--- src/rtl/program_sequencer.sv ---
// program_sequencer: launches one or a chain of three programs into the core and times each run
module program_sequencer #(
  parameter int PCW     = 10,
  parameter int P1_ADDR = 0,
  parameter int P2_ADDR = 128,
  parameter int P3_ADDR = 256,
  parameter int TIMEOUT = 65535
) (
  input  logic           clk,
  input  logic           reset,
  input  logic           init,
  input  logic           chain,
  input  logic [1:0]     prog_sel,
  input  logic           cpu_halt,
  output logic           cpu_start,
  output logic [PCW-1:0] cpu_pc,
  output logic           cpu_hold,
  output logic [1:0]     prog_id,
  output logic           done,
  output logic           timeout,
  output logic [15:0]    cycle_ct
);
  typedef enum logic [2:0] {IDLE, ARMED, LAUNCH, RUN, NEXT, FIN} state_t;
  state_t      state;
  logic        chain_r;
  logic [1:0]  idx;
  logic [15:0] cnt;
  logic [1:0]  first_idx;
  logic [1:0]  next_idx;
  logic [15:0] cnt_sat;
  logic        expired;
  function automatic logic [PCW-1:0] addr(input logic [1:0] i);
    return i == 2'd3 ? PCW'(P3_ADDR) : i == 2'd2 ? PCW'(P2_ADDR) : PCW'(P1_ADDR);
  endfunction
  assign first_idx = (chain || prog_sel == 2'd0) ? 2'd1 : prog_sel;
  assign next_idx  = idx + 2'd1;
  assign cnt_sat   = &cnt ? cnt : cnt + 16'd1;
  assign expired   = ({1'b0, cnt} + 17'd1) >= 17'(TIMEOUT);
  // launch/run/abort sequencing with all outputs registered alongside the state
  always_ff @(posedge clk or negedge reset) begin
    if (!reset) begin
      state     <= IDLE;
      chain_r   <= 1'b0;
      idx       <= 2'd0;
      cnt       <= 16'd0;
      cpu_start <= 1'b0;
      cpu_pc    <= '0;
      cpu_hold  <= 1'b1;
      prog_id   <= 2'd0;
      done      <= 1'b0;
      timeout   <= 1'b0;
      cycle_ct  <= 16'd0;
    end else if (init && (state == LAUNCH || state == RUN || state == NEXT)) begin
      state     <= ARMED;
      cpu_start <= 1'b0;
      cpu_hold  <= 1'b1;
    end else begin
      case (state)
        IDLE: if (init) state <= ARMED;
        ARMED: if (!init) begin
          state     <= LAUNCH;
          chain_r   <= chain;
          idx       <= first_idx;
          timeout   <= 1'b0;
          cnt       <= 16'd0;
          cpu_start <= 1'b1;
          cpu_hold  <= 1'b0;
          cpu_pc    <= addr(first_idx);
          prog_id   <= first_idx;
        end
        LAUNCH: begin
          state     <= RUN;
          cpu_start <= 1'b0;
        end
        RUN: begin
          cnt <= cnt_sat;
          if (cpu_halt) begin
            state    <= NEXT;
            cpu_hold <= 1'b1;
            cycle_ct <= cnt_sat;
          end else if (expired) begin
            state    <= FIN;
            cpu_hold <= 1'b1;
            timeout  <= 1'b1;
            done     <= 1'b1;
            cycle_ct <= cnt_sat;
          end
        end
        NEXT: if (chain_r && idx < 2'd3) begin
          state     <= LAUNCH;
          idx       <= next_idx;
          cnt       <= 16'd0;
          cpu_start <= 1'b1;
          cpu_hold  <= 1'b0;
          cpu_pc    <= addr(next_idx);
          prog_id   <= next_idx;
        end else begin
          state <= FIN;
          done  <= 1'b1;
        end
        FIN: if (init) begin
          state <= ARMED;
          done  <= 1'b0;
        end
        default: state <= IDLE;
      endcase
    end
  end
endmodule

--- config.mk ---
export PLATFORM = ihp-sg13g2
export DESIGN_NAME = program_sequencer
export DESIGN_NICKNAME = d
export VERILOG_FILES = /design/src/rtl/program_sequencer.sv
export SDC_FILE = /design/constraint.sdc
export NUM_CORES = 1
export LEC_CHECK = 0
export BUFFER_PORTS_ARGS = -buffer_cell sg13g2_buf_2
export CORE_MARGIN = 24
export CORE_UTILIZATION = 52
export CTS_CLUSTER_DIAMETER = 120
export DETAILED_ROUTE_END_ITERATION = 8
export HOLD_SLACK_MARGIN = 0.1
export PLACE_DENSITY = 0.88
export SYNTH_ARGS = -nofsm -noshare
export SYNTH_HDL_FRONTEND = slang
export SYNTH_SLANG_ARGS = --single-unit
--- constraint.sdc ---
create_clock -name clk -period 1.4 [get_ports clk]
set_input_delay 0.14 -clock clk [delete_from_list [all_inputs] [get_ports clk]]
set_output_delay 0.14 -clock clk [all_outputs]
set_load 0.01 [all_outputs]
# Word-level counts from Yosys, hierarchy flattened
# Cells that the tools add are included.
[totals]
register_bits = 52
output_inout_bits = 32
word_cells = 100
[op_classes]
n_addsub = 3
magnitude_cmp = 2
eq_ne = 19
muxes = 39
bitwise_logic = 2
reduce_logical = 25
[ops]
columns = ["operator", "n"]
rows = [
  ["$mux 16", 5],
  ["$pmux 16 s3", 1],
  ["$mux 10", 2],
  ["$pmux 10 s2", 1],
  ["$mux 3", 6],
  ["$mux 9", 2],
  ["$add 16x1->17 const B", 1],
  ["$ge 17x16->1 const B", 1],
  ["$add 16x1->16 const B", 1],
  ["$mux 8", 2],
  ["$reduce_and 16->1", 1],
  ["$pmux 3 s5", 1],
  ["$reduce_and 3->1", 4],
  ["$reduce_and 4->1", 3],
  ["$mux 1", 11],
  ["$ne 2x2->1 const B", 5],
  ["$pmux 1 s3", 3],
  ["$eq 2x2->1 const B", 4],
  ["$reduce_bool 4->1", 2],
  ["$eq 3x2->1 const B", 2],
  ["$eq 3x3->1 const B", 2],
  ["$mux 2", 3],
  ["$ne 3x1->1 const B", 2],
  ["$reduce_and 6->1", 1],
  ["other kinds (17)", 24],
]

# Logic depth before layout (Yosys ltp)
# Gate-level depths: netlist of the first run.
[logic_depth]
ltp_word = 8
mapped_depth = 7

# Worst setup path after synthesis of the first run
# No wires, ideal clock.
[synth_path]
path_type = "register -> register"
startpoint = "reg cnt[6]"
endpoint = "reg cycle_ct[11]"
setup_ps = 122
arrival_time_ps = 1335
t_required_ps = 1278
slack_ps = -57
path_stages_with_launch = 7
cell_sequence = "dfrbpq_1 > nand4_1 > nor2_2 > a22oi_1 > a21oi_2 > buf_8 > mux2_1"
[synth_via]
elab_chain_len = 4
[synth_rtl]
columns = ["item", "line_no", "text"]
rows = [
  ["start, declared", "27", "logic [15:0] cnt;"],
  ["start signal, assigned", "76", "cnt <= cnt_sat;"],
  ["$add 16x1->17, or another cell as far along", "38", "assign expired = ({1'b0, cnt} + 17'd1) >= 17'(TIMEOUT);"],
  ["$ge 17x16->1 / $mux 16 (equally long branches)", "38, 37", ""],
  ["$reduce_bool 2->1 (no line) / $mux 16 (equally long branches)", "--", ""],
  ["$reduce_and 3->1 (no line) / $mux 16 (equally long branches)", "--", ""],
  ["end signal, assigned", "80", "cycle_ct <= cnt_sat;"],
  ["end signal, assigned", "86", "cycle_ct <= cnt_sat;"],
  ["end, declared", "21", "output logic [15:0] cycle_ct"],
]
# Several ways; a longest one is shown, not always the timed one. The select of a mux whose other input is x is not followed.
# A chain may end at the register's enable or synchronous reset.

# Worst setup path in the final report of the first run
[layout_path]
startpoint = "reg cnt[15]"
endpoint = "reg cycle_ct[1]"
[layout_via]
elab_chain_len = 4
[layout_rtl]
columns = ["item", "line_no"]
rows = [
  ["$add 16x1->17 / $reduce_and 16->1 (equally long branches)", "38, 37"],
  ["$ge 17x16->1 / $mux 16 (equally long branches)", "38, 37"],
  ["$reduce_bool 2->1 (no line) / $mux 16 (equally long branches)", "--"],
  ["$reduce_and 3->1 (no line) / $mux 16 (equally long branches)", "--"],
]
# Several ways; a longest one is shown, not always the timed one. The select of a mux whose other input is x is not followed.

==> out/metrics.cfg, run 1 <==
[run_status]
status = complete, no violations

[synthesis]
ys_warn_count = 1
synth_area_mm2 = 0.004478
syn_inst = 277
synth_cell_types = 30
ys.flop_type = dfrbpq_1
seq_area_frac_synth_pct = 48.14
synth-seq-cells = 44
syn_area_per_cell_um2 = 16.17

[clock_tree]
clk_path_buf_depth = 2
clockRootBuffer = buf_4
htree_levels = 3
cts_buffers = 9
clock_latency_ps = 240
clk_pin_slew_worst_paths_ps = 40
cts_tree = done
clock_sinks = 44

[power_and_ir_drop]
peakVddDrop_uv = 6396
p_switching_mw = 0.6908
powerDensity_mw_per_mm2 = 601.5
p_int_mw = 2.414
cellLeakagePower_nw = 208.5
seq_power_share_pct = 64.3
swShare_pct = 22.25
pwr-share-clk_pct = 17.0
combPwrFrac_pct = 18.7
power_mw = 3.105

[place]
dpl.hpwl_um = 6689
placed_cells = 332
io_buffer_count = 30
post_dp_cell_area_mm2 = 0.004924
dpl_worst_slack_ps = 52.34
place_congestion = 0.4893

[drt]
wl_metal2_um = 4378
metal3_wirelength_um = 3799
drtIter0Drc = 198
via_per_inst = 6.407
wl_metal4_um = 466
wl_um = 8666
dr.pass1.iters = 4
drcViolationCount = 0
wl_per_cell_um = 24.69
ant_nets = 0
routed-via-count = 2249

[cells_and_area]
final-instance-count-excl-fill = 351
diodes = 0
finalInstanceArea_mm2 = 0.005162
fin_nets = 356
syn2layout_area_growth_pct = 15.28
drive_above_1_share_pct = 16.52

[die]
dieArea_mm2 = 0.01982
io_pins = 39
row_count = 23
die_w_um = 140.8
n_tap_cell = 0
initial_core_util_pct = 55.60
die-height_um = 140.8
design.core.area_mm2 = 0.008054

[worst_setup_path]
path_buf_inv = 2
slowest_stage = dfrbpq_2
path_common_cell = buf_1
slowest_delay_ps = 220
crit_family = simple AND/OR/NAND/NOR gates
worst_setup_path_end_kind = flop
startpoint_type = flop
rrSetupSlack_ps = 50
worstPathMaxFanout = 5
cp_cell_sequence = nand4_1 > buf_1 > nor2_1 > a22oi_1 > a21oi_2 > buf_1 > mux2_1
worstPathRequired_ps = 1510
arrival_ps = 1470
critPathKind = reg -> reg

[grt]
grt_usage_pct = 6.223
grt_max_degree = 9
grt_pass1_wl_um = 13900
antenna_found_initial = 0
first_global_vias = 2262
grt_overflow = 0

[timing]
period_needed_ps = 1353
fmax_ghz = 0.7393
worst_clock_skew_ps = 10.80
hold_viol_final = 0
timing.final.crit_share_pct = 96.62
drv_fanout = 0
fin_ws_ps = 47.37
setup_viol = 0
tightest_slew_ps = 301.8
report.final.slew_viol_count = 0
slew_headroom_pct = 87.96
timing.hold.ws_ps = 125.1

[job]
max-cap-violations = 0

[min_path]
hold_class = in -> async

-- cells in the mapped netlist (all sizes together), types with 6 or more instances --
library cell,instances,area [um^2]
dfrbpq,44,2156
a21oi,28,259.5
o21ai,25,226.8
buf,20,165.1
mux2,20,373.8
nand2,20,145.2
nor2,20,148.8
a21o,16,203.2
inv,14,76.20
nand2b,13,117.9
nand3,11,99.79
nand4,10,108.9
nor2b,6,54.43
-- power by group through the flow --
| stage | Sequential, mW | Clock (mW) | Combinational [mW] |
|---|---|---|---|
| final | 2.00 | 0.528 | 0.581 |
| after global routing | 2.01 | 0.597 | 0.657 |
| after CTS | 2.00 | 0.541 | 0.581 |
| after detailed placement | 2.02 | 0 | 0.574 |
| after global placement | 2.01 | 0 | 0.555 |
| after floorplan | 2.03 | 0 | 0.342 |
-- path summary, 6_finish.rpt --
| check | cells past startpoint | start | endpoint |
|---|---|---|---|
| setup / recovery | 7 | cnt[15] | cycle_ct[1] |
| hold / removal | 1 | reset | cycle_ct[9] |
| setup reg to reg | 7 | cnt[15] | cycle_ct[1] |
| hold reg to reg | 2 | cpu_pc[7] | cpu_pc[7] |
| max in group asynchronous | 3 | reset | cpu_pc[8] |
| min in group clk | 3 | cpu_halt | state[2] |
-- logic make-up after synthesis --
kind of cell / after synthesis / synth area share (%)
buffers and inverters: 34 / 5.389
AOI/OAI and AO/OA: 78 / 17.99
and+or+nand+nor: 99 / 19.65
DFF: 44 / 48.14
muxes: 20 / 8.347
other: 1 / 0.1621
xor gates and xnor gates: 1 / 0.3242
-- per-layer routing --
| layer | vias to the layer above | GRT usage (%) | share of wire, % |
|---|---|---|---|
| Metal1 | 1143 | - | - |
| Metal2 | 1004 | 16.08 | 51 |
| Metal3 | 100 | 9.555 | 44 |
| Metal4 | 2 | 0 | 5.4 |
| Metal5 | - | 0 | 0.24 |
-- per-stage QoR --
stage,setup TNS (ps),util (%)
5_1_grt,-328.4,64.09
6_report,0,64.09
3_3_place_gp,0,61.14
2_1_floorplan,0,-
3_5_place_dp,0,61.14
4_1_cts,0,63.44
-- state kept, by name, indices dropped and copies added (netlist names) --
name	count
chain_r	1
cnt	16
cpu_hold	1
cpu_pc	2
cpu_start	1
cycle_ct	16
done	1
idx	2
state	3
timeout	1
-- worst reg2reg max path: cells and delay by family (launching register included) --
| family | cells | stage delay, ps |
|---|---|---|
| buffers and inverters | 2 | 290 |
| DFF | 1 | 220 |
| AOI/OAI and AO/OA | 2 | 240 |
| and+or+nand+nor | 2 | 310 |
| muxes | 1 | 180 |
-- timing repair --
action | CTS | global route
setup buffers | 0 | 4
hold buffers | 2 | 0
endpoints found under the hold margin | 2 | 0
setup endpoints to repair | 0 | 25
gates resized for setup | 0 | 5
-- area by class of cell --
type | count | area [um^2]
Clock inverter | 4 | 21.77
Tie cell | 8 | 58.06
Clock buffer | 9 | 130.6
Inverter | 14 | 76.20
Multi-Input combinational cell | 198 | 2074
Sequential cell | 44 | 2163
Fill cell | 407 | 2892
Timing Repair Buffer | 74 | 638.7
-- layout by cell type (no fill, tap or decap), types with 13 or more instances in the layout --
cell / count
nand2b_1: 13
a21o_1: 16
o21ai_1: 25
nor2_1: 19
mux2_1: 14
inv_1: 18
buf_2: 34
buf_1: 35
dfrbpq_1: 40
nand2_1: 20
a21oi_1: 27
Power figures use the tool's default switching activity.
==> inputs of run 2 (changes only) <==
clock period = 1.1 ns   (was 1.4 ns; I/O delays follow)
==> run 2 against run 1 <==
The run now ends with setup timing unresolved. Count of clock-buffer cells in the layout increased by 3. Highest routed layer unchanged. Hold slack worse by 4.4 ps. Sequential cell count unchanged. Via count is 14% higher. Sequential share of layout area fell by 5.3 points. Combinational power grew 54%.
==> out/metrics.cfg, run 2 (same netlist as run 1, synthesis figures left out) <==
[power_and_ir_drop]
pwr-share-clk_pct = 17.1
cellLeakagePower_nw = 178.4
peakVddDrop_uv = 8450
p_switching_mw = 0.9363
p_int_mw = 3.202
combPwrFrac_pct = 21.7
powerDensity_mw_per_mm2 = 696.4
swShare_pct = 22.63
seq_power_share_pct = 61.3
power_mw = 4.138

[clock_tree]
clk_path_buf_depth = 2
clockRootBuffer = buf_4
cts_tree = done
clock_latency_ps = 230
clk_pin_slew_worst_paths_ps = 50
clock_sinks = 44
cts_buffers = 9
htree_levels = 3

[grt]
grt_max_degree = 9
grt_overflow = 0
grt_usage_pct = 6.876
antenna_found_initial = 0
grt_pass1_wl_um = 15460
first_global_vias = 2481

[drt]
wl_um = 10170
wl_per_cell_um = 24.92
ant_nets = 0
dr.pass1.iters = 4
drtIter0Drc = 305
wl_metal2_um = 5254
wl_metal4_um = 526
via_per_inst = 6.260
metal3_wirelength_um = 4354
routed-via-count = 2554
drcViolationCount = 0

[worst_setup_path]
endpoint = cycle_ct[2]
r2r_start = cnt[3]
worstPathRequired_ps = 1210
slowest_delay_ps = 210
worst_setup_path_end_kind = flop
arrival_ps = 1480
setup.worst_path.start = cnt[3]
startpoint_type = flop
ff2ff_path_depth = 7
critPathKind = reg -> reg
worstPathMaxFanout = 8
cp_cell_sequence = buf_1 > nand4_1 > nor4_2 > a22oi_1 > a21oi_2 > buf_8 > mux2_1
slowest_stage = dfrbpq_1
timing.rr.end = cycle_ct[2]
rrSetupSlack_ps = -260

[timing]
rsz0062_at_grt = yes
drv_fanout = 0
fin_ws_ps = -263.0
fmax_ghz = 0.7337
timing.final.crit_share_pct = 123.9
period_needed_ps = 1363
hold_viol_final = 0
timing.hold.ws_ps = 120.7
slew_headroom_pct = 90.38
report.final.slew_viol_count = 0
tightest_slew_ps = 241.2
setup_viol = 37
worst_clock_skew_ps = 6.926

[die]
initial_core_util_pct = 55.60
dieArea_mm2 = 0.01982
io_pins = 39
die-height_um = 140.8
row_count = 23
die_w_um = 140.8
n_tap_cell = 0
design.core.area_mm2 = 0.008054

[run_status]
status = finished with violations
violations = setup timing

[place]
post_dp_cell_area_mm2 = 0.005314
place_congestion = 0.4907
io_buffer_count = 30
dpl.hpwl_um = 6980

[cells_and_area]
final_util_pct = 73.78
diodes = 0
final_cell_mix = buf_1 (69), buf_2 (44), dfrbpq_1 (33)
syn2layout_area_growth_pct = 32.70
fin_nets = 410
reg_top3 = cnt x16, cycle_ct x16, state x3
drive_above_1_share_pct = 27.94
finalInstanceArea_mm2 = 0.005942
layout_commonest_cell = buf_1

[job]
max-cap-violations = 0

[min_path]
hold_class = in -> async

## run 2: cell count changes in the layout (fill, tap and decap cells not counted), sizes merged
cell,before,now
buf,81,138
## run 2: worst max-delay path, delay by kind of cell (launching register included)
kind	cells	cell delay, ps
AO/OA/AOI/OAI	2	310
flip-flops	1	210
multiplexers	1	160
AND/OR/NAND/NOR	2	330
buffers and inverters	2	220
## run 2: per-stage QoR
stage	setup TNS, ps	worst slack, ps	cells
after floorplan	-4761	-293.2	284
after global routing	-8229	-325.4	408
after CTS	-3266	-170.9	401
after detailed placement	-4525	-204.3	376
after global placement	-3486	-191.1	376
final	-6043	-263.0	408
## run 2: power groups by stage
| stage | registers [mW] | clock network (mW) | logic (mW) |
|---|---|---|---|
| after global placement | 2.55 | 0 | 0.779 |
| after CTS | 2.53 | 0.720 | 0.836 |
| after detailed placement | 2.55 | 0 | 0.804 |
| final | 2.53 | 0.707 | 0.896 |
| after floorplan | 2.58 | 0 | 0.456 |
| after global routing | 2.55 | 0.787 | 0.986 |
## run 2: area by class of cell
cell class	instances	area, um^2
Clock inverter	4	21.77
Inverter	14	76.20
Sequential cell	44	2175
Tie cell	8	58.06
Timing Repair Buffer	128	1243
Fill cell	338	2112
Clock buffer	12	152.4
Multi-Input combinational cell	198	2215
## run 2: what timing repair did
item / 4_1_cts / 5_1_grt
hold buffers: 2 / 0
hold endpoints to repair: 2 / 0
gates resized for setup: 24 / 31
setup buffers: 9 / 8
setup endpoints to repair: 40 / 41
pin swaps: 18 / 21
## run 2: layer usage
| metal | global-route usage (%) | part of all wire [%] |
|---|---|---|
| Metal4 | 0 | 5.2 |
| Metal5 | 0 | 0.30 |
| Metal2 | 17.46 | 52 |
| Metal3 | 10.79 | 43 |
## run 2: how the worst min path moves through the flow
stage	start	endpoint	slack [ps]
2_1_floorplan	reset	chain_r	210
3_3_place_gp	init	state[1]	280
3_5_place_dp	init	state[1]	270
4_1_cts	reset	cnt[1]	110
5_1_grt	reset	cnt[1]	100
6_report	reset	cnt[1]	120
==> inputs of run 3 (changes only) <==
CORE_UTILIZATION = 55   (was 52)
PLACE_DENSITY = 0.89   (was 0.88)
clock period = 1.4 ns   (was 1.1 ns; I/O delays follow)
==> run 3 against run 2 <==
The run now ends clean. Critical path depth decreased by 1. Die area decreased by 3.6%. Non-clock buffer count down 58. Global-route usage shrank 1.0 points. Count of clock-buffer cells in the layout stayed put. Core utilization is 7.6 points lower. Wire length is 19% lower. Clock power decreased by 22%. Final cell count is 14% lower. Critical path type unchanged. Largest cell class is now flip-flops and latches. Largest power group unchanged. Highest routed layer is now Metal4.
==> out/metrics.cfg, run 3 (same netlist as run 1, synthesis figures left out) <==
[worst_setup_path]
slowest_stage = dfrbpq_2
worst-path-stages = 6
ff2ff_path_depth = 6
rrSetupSlack_ps = 70
startpoint_type = flop
worstPathMaxFanout = 8
crit_family = simple AND/OR/NAND/NOR gates
path_buf_inv = 1
timing.rr.end = cycle_ct[14]
cp_cell_sequence = nand4_1 > buf_1 > nor4_2 > and2_1 > mux2_1 > mux2_1
arrival_ps = 1440
worstPathRequired_ps = 1510
slowest_delay_ps = 230
worst_setup_path_end_kind = flop
r2r_start = cnt[6]
critPathKind = reg -> reg
setup.worst_path.start = cnt[6]
path_common_cell = mux2_1

[drt]
dr.pass1.iters = 4
ant_nets = 0
wl_metal4_um = 325
metal3_wirelength_um = 3753
drcViolationCount = 0
drtIter0Drc = 188
wl_metal2_um = 4167
routed-via-count = 2229
wl_um = 8246
wl_per_cell_um = 23.56
via_per_inst = 6.369

[grt]
use_metal4_pct = 0
use_metal3_pct = 8.945
grt_max_degree = 9
grt_use_metal2_pct = 15.33
grt_overflow = 0
grt_usage_pct = 5.879
antenna_found_initial = 0
first_global_vias = 2141
grt_pass1_wl_um = 13130
grt-busiest-layer = Metal2

[timing]
drv_fanout = 0
fmax_ghz = 0.7513
tightest_slew_ps = 321.2
timing.hold.ws_ps = 132.0
worst_clock_skew_ps = 8.220
report.final.slew_viol_count = 0
setup_viol = 0
slew_headroom_pct = 87.19
hold_viol_final = 0
timing.final.crit_share_pct = 95.08
rsz0062_at_grt = yes
period_needed_ps = 1331

[cells_and_area]
drive_above_1_share_pct = 16.86
diodes = 0
reg_top3 = cnt x16, cycle_ct x16, state x3
syn2layout_area_growth_pct = 15.36
fill_cells = 385
final_cell_mix = dfrbpq_1 (41), buf_1 (35), buf_2 (34)
final_util_pct = 66.19
fin_nets = 352
layout_commonest_cell = dfrbpq_1

[clock_tree]
cts_buffers = 9
clock_sinks = 44
clk_path_buf_depth = 2
htree_levels = 3
clk_pin_slew_worst_paths_ps = 40
clock_latency_ps = 230
clockRootBuffer = buf_4
cts_tree = done

[die]
initial_core_util_pct = 57.38
row_count = 23
die-height_um = 138.2
die_w_um = 138.2
io_pins = 39
n_tap_cell = 0
design.core.area_mm2 = 0.007804
dieArea_mm2 = 0.01911

[power_and_ir_drop]
swShare_pct = 22.07
seq_power_share_pct = 63.9
p_switching_mw = 0.6900
cellLeakagePower_nw = 193.2
combPwrFrac_pct = 18.5
p_int_mw = 2.437
powerDensity_mw_per_mm2 = 605.4
pwr-share-clk_pct = 17.5
peakVddDrop_uv = 3519

[job]
max-cap-violations = 0

[run_status]
status = complete, no violations

[place]
io_buffer_count = 30
dpl.hpwl_um = 6393
place_congestion = 0.4880

[min_path]
hold_class = in -> async

==> run 3: how the worst max path moves through the flow <==
stage                        end
floorplan           cycle_ct[11]
global placement     cycle_ct[7]
detailed placement  cycle_ct[14]
global route         cycle_ct[8]
finish              cycle_ct[14]
CTS                 cycle_ct[14]
==> run 3: metal layers <==
| layer | up-vias | share of wire (%) |
|---|---|---|
| Metal1 | 1146 | - |
| Metal2 | 1009 | 51 |
| Metal3 | 74 | 46 |
| Metal4 | 0 | 3.9 |
| Metal5 | - | 0 |
==> run 3: cell type report <==
cell class	instances	area (um^2)	share of cell area [%]
inverter	14	76.20	1.475
multi-input combinational	198	2096	40.57
clock buffer	12	152.4	2.950
sequential	44	2161	41.83
timing repair buffer	70	600.6	11.63
clock inverter	4	21.77	0.4215
tie	8	58.06	1.124
==> run 3: per-stage QoR <==
stage               TNS (ps)  setup slack [ps]  cells  power (mW)  area (um^2)
floorplan                  0            0.4809    284       2.368         4536
global placement           0             55.24    330       2.567         4919
detailed placement         0             23.88    330       2.592         4919
CTS                        0             4.780    347       3.144         5109
global route          -142.6            -23.79    350       3.277         5166
finish                     0             68.89    350       3.127         5166
==> run 3: power groups by stage <==
stage / registers (mW) / logic (mW) / clock network [mW]
2_1_floorplan: 2.03 / 0.342 / 0
5_1_grt: 2.02 / 0.642 / 0.619
3_5_place_dp: 2.02 / 0.569 / 0
4_1_cts: 2.00 / 0.577 / 0.567
6_report: 2.00 / 0.579 / 0.548
3_3_place_gp: 2.01 / 0.552 / 0
==> run 3: timing repair <==
item | CTS | global route
hold buffers | 1 | 0
resized for setup | 0 | 5
endpoints found under the setup margin | 0 | 24
setup buffers | 0 | 3
hold endpoints to repair | 1 | 0
